## src/rtl/dpwm_capture.sv

```systemverilog
// dpwm_capture: measures period, on-times and deadtimes of a DPWM gate pair
// and flags shoot-through, out-of-order edges and loss of switching.
module dpwm_capture #(
  parameter int CW = 16
) (
  input  logic          hf_clock,
  input  logic          reset,
  input  logic          enable,
  input  logic          c1,
  input  logic          c2,
  output logic [CW-1:0] period,
  output logic [CW-1:0] c1_on,
  output logic [CW-1:0] dt1,
  output logic [CW-1:0] c2_on,
  output logic [CW-1:0] dt2,
  output logic          meas_valid,
  output logic          overlap,
  output logic          seq_err,
  output logic          timeout
);
  typedef enum logic [2:0] {IDLE, C1_ON, DT1, C2_ON, DT2} state_t;
  localparam logic [CW-1:0] MAX = '1;
  localparam logic [CW-1:0] ONE = CW'(1);
  state_t state_q, state_d;
  // [1:0] metastable stage, [3:2] synced s1/s2, [5:4] one-cycle delayed copies
  logic [5:0] sync_q, sync_d;
  logic [CW-1:0] seg_q, seg_d, per_q, per_d;
  logic [CW-1:0] c1s_q, c1s_d, dt1s_q, dt1s_d, c2s_q, c2s_d;
  logic [CW-1:0] period_q, period_d, c1_on_q, c1_on_d, dt1_q, dt1_d;
  logic [CW-1:0] c2_on_q, c2_on_d, dt2_q, dt2_d;
  logic mv_q, mv_d, ov_q, ov_d, se_q, se_d, to_q, to_d;
  logic s1, s2, r1, f1, r2, f2, done;
  always_comb begin
    sync_d = {sync_q[3:0], c2, c1};
    s1 = sync_q[2];
    s2 = sync_q[3];
    r1 = s1 & ~sync_q[4];
    f1 = ~s1 & sync_q[4];
    r2 = s2 & ~sync_q[5];
    f2 = ~s2 & sync_q[5];
    state_d = state_q;
    seg_d = (seg_q == MAX) ? seg_q : seg_q + ONE;
    per_d = (per_q == MAX) ? per_q : per_q + ONE;
    c1s_d = c1s_q;
    dt1s_d = dt1s_q;
    c2s_d = c2s_q;
    period_d = period_q;
    c1_on_d = c1_on_q;
    dt1_d = dt1_q;
    c2_on_d = c2_on_q;
    dt2_d = dt2_q;
    mv_d = 1'b0;
    ov_d = ov_q;
    se_d = se_q;
    to_d = to_q;
    done = 1'b0;
    if (!enable) begin
      state_d = IDLE;
      ov_d = 1'b0;
      se_d = 1'b0;
      to_d = 1'b0;
    end else begin
      if (s1 && s2) begin
        ov_d = 1'b1;
        state_d = IDLE;
      end else begin
        case (state_q)
          IDLE: begin
            if (r1) begin
              state_d = C1_ON;
              seg_d = ONE;
              per_d = ONE;
            end else if (r2) se_d = 1'b1;
          end
          C1_ON: begin
            if (f1) begin
              c1s_d = seg_q;
              dt1s_d = r2 ? '0 : dt1s_q;
              seg_d = ONE;
              state_d = r2 ? C2_ON : DT1;
            end
          end
          DT1: begin
            // a c1 rise here means the c2 pulse went missing: restart the period
            if (r1) begin
              se_d = 1'b1;
              state_d = C1_ON;
              seg_d = ONE;
              per_d = ONE;
            end else if (r2) begin
              dt1s_d = seg_q;
              seg_d = ONE;
              state_d = C2_ON;
            end
          end
          C2_ON: begin
            if (f2) begin
              c2s_d = seg_q;
              seg_d = ONE;
              state_d = r1 ? C1_ON : DT2;
              done = r1;
            end
          end
          DT2: begin
            if (r1) begin
              seg_d = ONE;
              state_d = C1_ON;
              done = 1'b1;
            end else if (r2) begin
              se_d = 1'b1;
              state_d = IDLE;
            end
          end
          default: state_d = IDLE;
        endcase
      end
      if (done) begin
        per_d = ONE;
        period_d = per_q;
        c1_on_d = c1s_q;
        dt1_d = dt1s_q;
        c2_on_d = (state_q == C2_ON) ? seg_q : c2s_q;
        dt2_d = (state_q == C2_ON) ? '0 : seg_q;
        mv_d = 1'b1;
      end
      if (state_d != IDLE && (seg_d == MAX || per_d == MAX)) begin
        to_d = 1'b1;
        state_d = IDLE;
      end
    end
  end
  always_ff @(posedge hf_clock) sync_q <= sync_d;
  always_ff @(posedge hf_clock) begin
    if (!reset) begin
      state_q <= IDLE;
      seg_q <= '0;
      per_q <= '0;
      c1s_q <= '0;
      dt1s_q <= '0;
      c2s_q <= '0;
      period_q <= '0;
      c1_on_q <= '0;
      dt1_q <= '0;
      c2_on_q <= '0;
      dt2_q <= '0;
      mv_q <= 1'b0;
      ov_q <= 1'b0;
      se_q <= 1'b0;
      to_q <= 1'b0;
    end else begin
      state_q <= state_d;
      seg_q <= seg_d;
      per_q <= per_d;
      c1s_q <= c1s_d;
      dt1s_q <= dt1s_d;
      c2s_q <= c2s_d;
      period_q <= period_d;
      c1_on_q <= c1_on_d;
      dt1_q <= dt1_d;
      c2_on_q <= c2_on_d;
      dt2_q <= dt2_d;
      mv_q <= mv_d;
      ov_q <= ov_d;
      se_q <= se_d;
      to_q <= to_d;
    end
  end
  assign period = period_q;
  assign c1_on = c1_on_q;
  assign dt1 = dt1_q;
  assign c2_on = c2_on_q;
  assign dt2 = dt2_q;
  assign meas_valid = mv_q;
  assign overlap = ov_q;
  assign seq_err = se_q;
  assign timeout = to_q;
endmodule

```

## config.mk

```make
export PLATFORM = asap7
export DESIGN_NAME = dpwm_capture
export DESIGN_NICKNAME = d
export VERILOG_FILES = /design/src/rtl/dpwm_capture.sv
export SDC_FILE = /design/constraint.sdc
export NUM_CORES = 1
export LEC_CHECK = 0
export BUFFER_PORTS_ARGS = -buffer_cell BUFx2_ASAP7_75t_R
export CORE_MARGIN = 0.75
export CORE_UTILIZATION = 53
export CORNER = TC
export DETAILED_ROUTE_END_ITERATION = 12
export PLACE_DENSITY = 0.78
export SLEW_MARGIN = 40
export SYNTH_ARGS = -nofsm -noshare
export SYNTH_HDL_FRONTEND = slang
export SYNTH_SLANG_ARGS = --single-unit
```

## constraint.sdc

```tcl
# times in ps, capacitances in fF
create_clock -name hf_clock -period 355 [get_ports hf_clock]
set_clock_uncertainty 15 [all_clocks]
set_input_delay 53.25 -clock hf_clock [delete_from_list [all_inputs] [get_ports hf_clock]]
set_output_delay 53.25 -clock hf_clock [all_outputs]
set_load 1 [all_outputs]
```

==> flow_metrics.env, run 1 <==
export IMPL_end_kind="flop"
export IMPL_crit_slowest_cell="OR5x2"
export IMPL_reg2reg_depth=7
export IMPL_p_leak_nw=141
export IMPL_period_share_pct=103
export IMPL_status="complete, but fails checks"
export IMPL_pwr_share_seq_pct=48.7
export IMPL_die_area_um2=257
export IMPL_rsz0062_at_grt="yes"
export IMPL_critPathKind="flop to flop"
export IMPL_synth_common_cells="DFFHQNx1 (173), INVx1 (163), NAND2x1 (126)"
export IMPL_synth_top_cell_by_area="DFFHQNx1"
export IMPL_clk_path_buf_depth=2
export IMPL_worstPathMaxFanout=6
export IMPL_worstPathArrival_ps=418
export IMPL_yosys_top_cells_area="DFFHQNx1 (45%), OA211x2 (11%), NAND2x1 (9.9%)"
export IMPL_antenna_cells=0
export IMPL_synthDistinctLibCells=32
export IMPL_drive_gt1_share_pct=39.1
export IMPL_drv_cap=0
export IMPL_syn_area_um2=112
export IMPL_hold_violations=0
export IMPL_ys_ff_latch=173
export IMPL_grt_total_usage_pct=9.70
export IMPL_synth_main_ff_cell="DFFHQNx1"
export IMPL_layout_setup_ws_ps=-11.4
export IMPL_power_density_nw_per_um2=9150
export IMPL_critical_path_max_stage_delay_ps=60
export IMPL_dieHeight_um=16.0
export IMPL_rows=53
export IMPL_gp_congestion=0.539
export IMPL_overflow=0
export IMPL_num_vias=7701
export IMPL_ys_seq_area_share_pct=45.1
export IMPL_portBuffers=88
export IMPL_p_sw_share_pct=21.9
export IMPL_p_total_mw=1.20
export IMPL_whs_path_depth=3
export IMPL_place_area_um2=123
export IMPL_cts_tree="built"
export IMPL_synth_top_area_share_pct=45.1
export IMPL_clk_pin_slew_ps=17
export IMPL_drt_iter0_drc=166
export IMPL_hold_path_class="input pin to flop"
export IMPL_final_area_um2=131
export IMPL_finalSetupViolCount=4
export IMPL_grt_max_degree=71
export IMPL_post_route_min_period_ps=366
export IMPL_yosysWarnings=1
export IMPL_initial_core_util_pct=54.0
export IMPL_fin_tns_setup_ps=-24.7
export IMPL_route_detailed_drc=0
export IMPL_yosysMostFrequentCell="DFFHQNx1"
export IMPL_die_width_um=16.0
export IMPL_internal_power_mw=0.936
export IMPL_totalWireLength_um=2030
export IMPL_cts_sinks=173
export IMPL_dr_pass1_iters=4
export IMPL_drtAntennaViolNets=0
export IMPL_synthCells=875
export IMPL_ir_drop_v=0.00448
export IMPL_clockRootBuffer="BUFx4"
export IMPL_syn2layout_area_growth_pct=17.0
export IMPL_drv_slew=0
export IMPL_startpoint_type="flop"
export IMPL_dp_hpwl_um=1420
export IMPL_path_common_cell="OR5x1"
export IMPL_worstMarginPinSlew_ps=124
export IMPL_worstPathRequired_ps=406
export IMPL_grt_pass1_vias=7074
export IMPL_routedWlPerCell_um=1.81
export IMPL_core_um2=207
export IMPL_io_pins=89
export IMPL_max_freq_mhz=2730
export IMPL_final_nets=1003
export IMPL_htree_num_levels=4
export IMPL_clock_latency_ps=86
export IMPL_grt_pass1_wl_um=3300
export IMPL_hold_ws_ps=6.41
export IMPL_slew_headroom_pct=61.3
export IMPL_p_sw_mw=0.262
export IMPL_combPwrFrac_pct=3.1
export IMPL_failed_checks="negative setup slack"
export IMPL_num_fill_cells=1030
export IMPL_viasPerCell=6.89
export IMPL_crit_chain="OR4x1 -> OR5x2 -> OR5x1 -> XNOR2x1 -> OR5x1 -> OA21x2 -> AOI221x1"
export IMPL_dp_slack_ps=-12.4
export IMPL_clkPwrFrac_pct=48.2
export IMPL_synth_nets=880
export IMPL_async_reset_ff_share_pct=0
export IMPL_syn_area_per_cell_um2=0.128
export IMPL_cts_inserted_buffers=17
==> state kept, by name (all words and copies together), names as in the netlist, 6 cells and up <==
register,count
period,16
c1_on,16
c2s_q,16
sync_q,6
seg_q,16
dt2,16
dt1,16
c1s_q,16
per_q,16
c2_on,16
dt1s_q,16
==> worst paths after layout <==
kind	start	end	slack [ps]
worst max register to register	seg_q[3]	timeout	-11
worst min-delay path	enable	state_q[2]	6
worst min register to register	sync_q[1]	sync_q[3]	29
worst max-delay path	seg_q[3]	timeout	-11
==> critical path: cells and delay by family, from the launching register on <==
family	cells	cell delay (ps)
xor gates and xnor gates	1	25
AOI/OAI and AO/OA	2	48
and+or+nand+nor	4	204
DFF	1	55
==> per-layer routing <==
metal  part of all wire [%]  vias up  global-route usage [%]  wire length [um]
M7                        0        -                       0                 0
M4                      7.6       77                    2.50               155
M3                       52      384                    20.8              1060
M6                        0        0                       0                 0
M1                        -     3104                       -                 -
M5                      2.8        0                    2.79                56
M2                       37     4136                    20.9               750
==> layout make-up <==
type                            instances  area [um^2]  area share (%)
Tap cell                              106         3.09            2.36
Clock inverter                          9         1.31            1.00
Inverter                              163         7.13            5.45
Multi-Input combinational cell        475         49.5            37.8
Sequential cell                       173         50.4            38.5
Timing Repair Buffer                  168         14.0            10.7
Clock buffer                           23         5.44            4.15
==> placed cells by master (no fill, tap or decap), types with 10 or more instances in the layout <==
master / n
BUFx10: 17
XNOR2x2: 12
NOR2x1: 27
AND2x2: 13
NAND2x1: 125
INVx1: 163
OR5x1: 10
BUFx3: 64
DFFHQNx1: 173
OAI22x1: 17
OR3x1: 33
BUFx2: 97
AND3x1: 20
OA21x2: 50
OA211x2: 105
==> stage by stage <==
stage          utilization [%]  instances
6_report                  63.2       1117
5_1_grt                   63.2       1117
4_1_cts                   63.1       1113
3_5_place_dp              59.5       1072
3_3_place_gp              59.5       1072
2_1_floorplan                -        875
==> what timing repair did <==
action	CTS	global route
setup buffers	2	2
pin swaps	2	1
gates resized for setup	1	0
endpoints found under the setup margin	4	5
hold buffers	7	2
endpoints found under the hold margin	4	2
==> logic make-up (layout without fill, tap and decap cells) <==
kind of cell	after synthesis	after routing	share of synthesized area (%)
xor+xnor	14	14	2.03
flops	173	173	45.1
compound gates	199	199	20.6
simple gates	261	261	21.4
fa+ha+maj	1	1	0.117
buf+inv	227	363	10.7
==> power by group through the flow <==
stage | logic, mW | clock network [mW] | registers [mW]
floorplan | 0.0299 | 0 | 0.603
global placement | 0.0357 | 0 | 0.603
detailed placement | 0.0357 | 0 | 0.603
CTS | 0.0370 | 0.580 | 0.583
global route | 0.0391 | 0.598 | 0.581
finish | 0.0375 | 0.577 | 0.583
(Power assumes the default switching activity.)
==> run 2, diff against run 1 <==
--- a/config.mk
+++ b/config.mk
@@ -6,6 +6,8 @@
 export NUM_CORES = 1
 export LEC_CHECK = 0
 export BUFFER_PORTS_ARGS = -buffer_cell BUFx2_ASAP7_75t_R
+export CAP_MARGIN = 25
+export CORE_ASPECT_RATIO = 0.7
 export CORE_MARGIN = 0.75
 export CORE_UTILIZATION = 53
 export CORNER = TC
==> constraint.sdc (replaced) <==
# times in ps, capacitances in fF
create_clock -name hf_clock -period 355 [get_ports hf_clock]
set_clock_uncertainty 15 [all_clocks]
set_input_delay 0 -clock hf_clock [delete_from_list [all_inputs] [get_ports hf_clock]]
set_output_delay 0 -clock hf_clock [all_outputs]
set_load 1 [all_outputs]
==> flow_metrics.env, run 2 (synthesis gave the netlist of run 1 again) <==
export IMPL_core_um2=206
export IMPL_final_cells=1108
export IMPL_ir_drop_v=0.00409
export IMPL_hold_path_class="input pin to flop"
export IMPL_io_pins=89
export IMPL_hold_violations=0
export IMPL_num_fill_cells=1024
export IMPL_clk_path_buf_depth=2
export IMPL_drive_gt1_share_pct=39.5
export IMPL_post_route_min_period_ps=359
export IMPL_overflow=0
export IMPL_cts_tree="built"
export IMPL_die_area_um2=258
export IMPL_rsz0062_at_grt="yes"
export IMPL_layout_setup_ws_ps=-4.29
export IMPL_num_vias=7750
export IMPL_dr_pass1_iters=4
export IMPL_clock_latency_ps=85
export IMPL_status="complete, but fails checks"
export IMPL_htree_num_levels=4
export IMPL_startpoint_type="flop"
export IMPL_grt_pass1_vias=6783
export IMPL_worstPathArrival_ps=411
export IMPL_grt_max_degree=81
export IMPL_clockRootBuffer="BUFx4"
export IMPL_final_common_cell="DFFHQNx1"
export IMPL_rows=44
export IMPL_route_detailed_drc=0
export IMPL_worstPathMaxFanout=4
export IMPL_slew_headroom_pct=61.6
export IMPL_syn2layout_area_growth_pct=17.1
export IMPL_gp_congestion=0.593
export IMPL_totalWireLength_um=2120
export IMPL_finalSetupViolCount=1
export IMPL_reg2reg_from="seg_q[3]"
export IMPL_dp_hpwl_um=1510
export IMPL_min_from="c1"
export IMPL_drt_iter0_drc=244
export IMPL_antenna_cells=0
export IMPL_dp_slack_ps=-10.1
export IMPL_p_leak_nw=140
export IMPL_place_area_um2=122
export IMPL_drv_cap=0
export IMPL_max_freq_mhz=2780
export IMPL_worstMarginPinSlew_ps=123
export IMPL_cts_sinks=173
export IMPL_viasPerCell=6.99
export IMPL_initial_core_util_pct=54.3
export IMPL_drtAntennaViolNets=0
export IMPL_cts_inserted_buffers=17
export IMPL_critPathLaunch="seg_q[3]"
export IMPL_power_density_nw_per_um2=8880
export IMPL_failed_checks="negative setup slack"
export IMPL_grt_total_usage_pct=10.2
export IMPL_drv_slew=0
export IMPL_clk_pin_slew_ps=17
export IMPL_fin_tns_setup_ps=-4.29
export IMPL_critPathKind="flop to flop"
export IMPL_grt_pass1_wl_um=3390
export IMPL_die_width_um=18.9
export IMPL_final_area_um2=131
export IMPL_final_nets=1012
export IMPL_dieHeight_um=13.7
export IMPL_most_common_layout_cells="DFFHQNx1 (173), INVx1 (163), NAND2x1 (125)"
export IMPL_dp_cells=1049
export IMPL_portBuffers=88
export IMPL_hold_ws_ps=2.26
export IMPL_routedWlPerCell_um=1.92
export IMPL_period_share_pct=101
export IMPL_worstPathRequired_ps=406
export IMPL_end_kind="flop"
## run 2: cell types whose count changed in the layout (fill, tap and decap cells not counted), moves of 2 or more
cell / change
INVx5: -3
BUFx24: -3
BUFx2: +11
CKINVDCx6p67: +2
BUFx6f: +4
BUFx3: -5
## run 2: routing by layer
metal	track usage (%)	wire length [um]	vias to the layer above	share of wire (%)
M2	28.9	930	4020	44
M6	0	0	0	0
M1	-	-	3125	-
M3	16.4	844	548	40
M5	2.28	45	0	2.1
M7	0	0	-	0
M4	2.73	304	57	14
## run 2: path summary, 6_finish.rpt
kind / endpoint / slack, ps / cells past startpoint
worst max-delay path: timeout / -4 / 7
worst min-delay path: sync_q[0] / 2 / 7
worst max register to register: timeout / -4 / 7
worst min register to register: sync_q[2] / 28 / 1
## run 2: power by group
| group | switching [mW] | internal, mW |
|---|---|---|
| Sequential | 0.00248 | 0.579 |
| Combinational | 0.0241 | 0.0144 |
| Clock | 0.245 | 0.299 |
## run 2: per-stage QoR
stage / utilization (%) / total power, mW
global route: 63.7 / 1.19
global placement: 59.2 / 0.638
finish: 63.7 / 1.16
floorplan: - / 0.633
CTS: 63.5 / 1.17
detailed placement: 59.2 / 0.638
## run 2: layout make-up
type | count | area, um^2 | area share [%]
Clock buffer | 21 | 4.65 | 3.55
Clock inverter | 11 | 2.29 | 1.75
Inverter | 163 | 7.13 | 5.44
Multi-Input combinational cell | 475 | 49.5 | 37.8
Sequential cell | 173 | 50.4 | 38.5
Tap cell | 88 | 2.57 | 1.96
Timing Repair Buffer | 177 | 14.5 | 11.1
## run 2: worst max-delay path: stages (launching register included)
cell      delay [ps]
DFFHQNx1          54
OR4x1             44
OR5x1             53
OR5x1             49
XNOR2x1           26
OR5x1             51
OA21x2            31
AOI221x1          17
## run 2: timing repair
action / 4_1_cts / 5_1_grt
setup endpoints to repair: 4 / 4
pin swaps: 2 / 6
hold buffers: 20 / 0
gates resized for setup: 0 / 0
setup buffers: 5 / 2
hold endpoints to repair: 57 / 0
==> run 3, diff against run 2 <==
--- a/config.mk
+++ b/config.mk
@@ -13,6 +13,7 @@
 export CORNER = TC
 export DETAILED_ROUTE_END_ITERATION = 12
 export PLACE_DENSITY = 0.78
+export SETUP_SLACK_MARGIN = 15.0
 export SLEW_MARGIN = 40
 export SYNTH_ARGS = -nofsm -noshare
 export SYNTH_HDL_FRONTEND = slang
==> flow_metrics.env, run 3 (synthesis gave the netlist of run 1 again) <==
export IMPL_final_util_pct=63.7
export IMPL_max_freq_mhz=2770
export IMPL_wl_m3_um=872
export IMPL_htree_num_levels=4
export IMPL_initial_core_util_pct=54.3
export IMPL_worstMarginPinSlew_ps=128
export IMPL_worstPathArrival_ps=416
export IMPL_worstReg2RegEnd="timeout"
export IMPL_totalWireLength_um=2200
export IMPL_reg2reg_from="seg_q[3]"
export IMPL_startpoint_type="flop"
export IMPL_route_detailed_drc=0
export IMPL_dp_hpwl_um=1530
export IMPL_most_common_layout_cells="DFFHQNx1 (169), INVx1 (163), NAND2x1 (121)"
export IMPL_min_from="enable"
export IMPL_routedWlPerCell_um=1.97
export IMPL_hold_path_class="input pin to flop"
export IMPL_drv_slew=0
export IMPL_clk_path_buf_depth=2
export IMPL_cts_inserted_buffers=17
export IMPL_critPathKind="flop to flop"
export IMPL_rows=44
export IMPL_critPathLaunch="seg_q[3]"
export IMPL_drtAntennaViolNets=0
export IMPL_cts_tree="built"
export IMPL_power_density_nw_per_um2=8540
export IMPL_final_cells=1115
export IMPL_worstPathMaxFanout=4
export IMPL_die_area_um2=258
export IMPL_clk_pin_slew_ps=17
export IMPL_reg2reg_depth=7
export IMPL_hold_violations=0
export IMPL_top_layer="M5"
export IMPL_failed_checks="negative setup slack"
export IMPL_grt_pass1_vias=6940
export IMPL_num_fill_cells=1054
export IMPL_drt_iter0_drc=265
export IMPL_final_nets=1019
export IMPL_grt_total_usage_pct=10.5
export IMPL_antenna_cells=0
export IMPL_drive_gt1_share_pct=40.7
export IMPL_dr_pass1_iters=4
export IMPL_dp_cells=1049
export IMPL_overflow=0
export IMPL_ir_drop_v=0.00309
export IMPL_portBuffers=88
export IMPL_clock_latency_ps=85
export IMPL_final_common_cell="DFFHQNx1"
export IMPL_die_width_um=18.9
export IMPL_p_leak_nw=141
export IMPL_worstPathRequired_ps=410
export IMPL_io_pins=89
export IMPL_viasPerCell=7.03
export IMPL_hold_ws_ps=8.25
export IMPL_clockRootBuffer="BUFx4"
export IMPL_post_route_min_period_ps=361
export IMPL_place_area_um2=122
export IMPL_drv_cap=0
export IMPL_slew_headroom_pct=60.1
export IMPL_grt_pass1_wl_um=3460
export IMPL_crit_end="timeout"
export IMPL_final_area_um2=131
export IMPL_rsz0062_at_grt="yes"
export IMPL_status="complete, but fails checks"
export IMPL_wl_m2_um=985
export IMPL_layout_setup_ws_ps=-6.15
export IMPL_core_um2=206
export IMPL_r2r_slack_ps=-6
export IMPL_period_share_pct=102
export IMPL_finalSetupViolCount=3
export IMPL_dp_slack_ps=-14.0
export IMPL_gp_congestion=0.571
export IMPL_wl_m4_um=301
export IMPL_num_vias=7834
export IMPL_dieHeight_um=13.7
export IMPL_end_kind="flop"
export IMPL_syn2layout_area_growth_pct=17.2
export IMPL_grt_max_degree=88
export IMPL_cts_sinks=173
[run 3: changes by cell type in the layout (fill, tap and decap cells not counted), moves of 3 or more]
cell / previous run / this run
BUFx4f: 0 / 3
DFFHQNx1: 173 / 169
NAND2x1: 125 / 121
BUFx10: 18 / 21
DFFHQNx2: 0 / 4
NAND2x2: 1 / 5
[run 3: cell type report]
type,count,area (um^2),area share [%]
sequential,173,50.5,38.5
tap,88,2.57,1.96
timing repair buffer,184,15.3,11.7
clock inverter,10,1.72,1.31
multi-input combinational,475,49.7,37.9
inverter,163,7.13,5.44
clock buffer,22,4.21,3.21
[run 3: per-stage QoR]
step,setup TNS [ps],total power [mW]
global route,-26.7,1.14
detailed placement,-32.0,0.638
CTS,-0.852,1.12
floorplan,-106,0.633
finish,-9.56,1.12
global placement,-8.34,0.638
[run 3: timing repair]
action | 4_1_cts | 5_1_grt
hold buffers | 22 | 0
setup buffers | 6 | 7
setup endpoints to repair | 36 | 60
hold endpoints to repair | 56 | 0
gates resized for setup | 4 | 11
pin swaps | 5 | 9
[run 3: per-layer routing]
layer / vias up / GRT usage [%]
M1: 3137 / -
M2: 4119 / 29.0
M3: 531 / 17.0
M4: 47 / 3.44
M5: 0 / 2.08
M6: 0 / 0
M7: - / 0
[run 3: worst min path at each step]
stage | end | slack (ps) | cells after the start
after floorplan | sync_q[0] | -26 | 0
after global placement | sync_q[1] | -9 | 1
after detailed placement | sync_q[1] | -9 | 1
after CTS | state_q[2] | 3 | 6
after global routing | state_q[2] | 7 | 6
final | state_q[2] | 8 | 6
[run 3: report_power, final]
group          switching (mW)  total, mW  internal (mW)
clock                   0.236      0.497          0.261
sequential            0.00237      0.583          0.580
combinational          0.0250     0.0405         0.0154
total                   0.263       1.12          0.857
[run 3: worst max-delay path: stages, from the launching register on]
cell      delay, ps
DFFHQNx1         55
OR4x1            44
OR5x1            55
OR5x1            51
XNOR2x1          26
OR5x1            52
OA21x2           32
AOI221x1         18
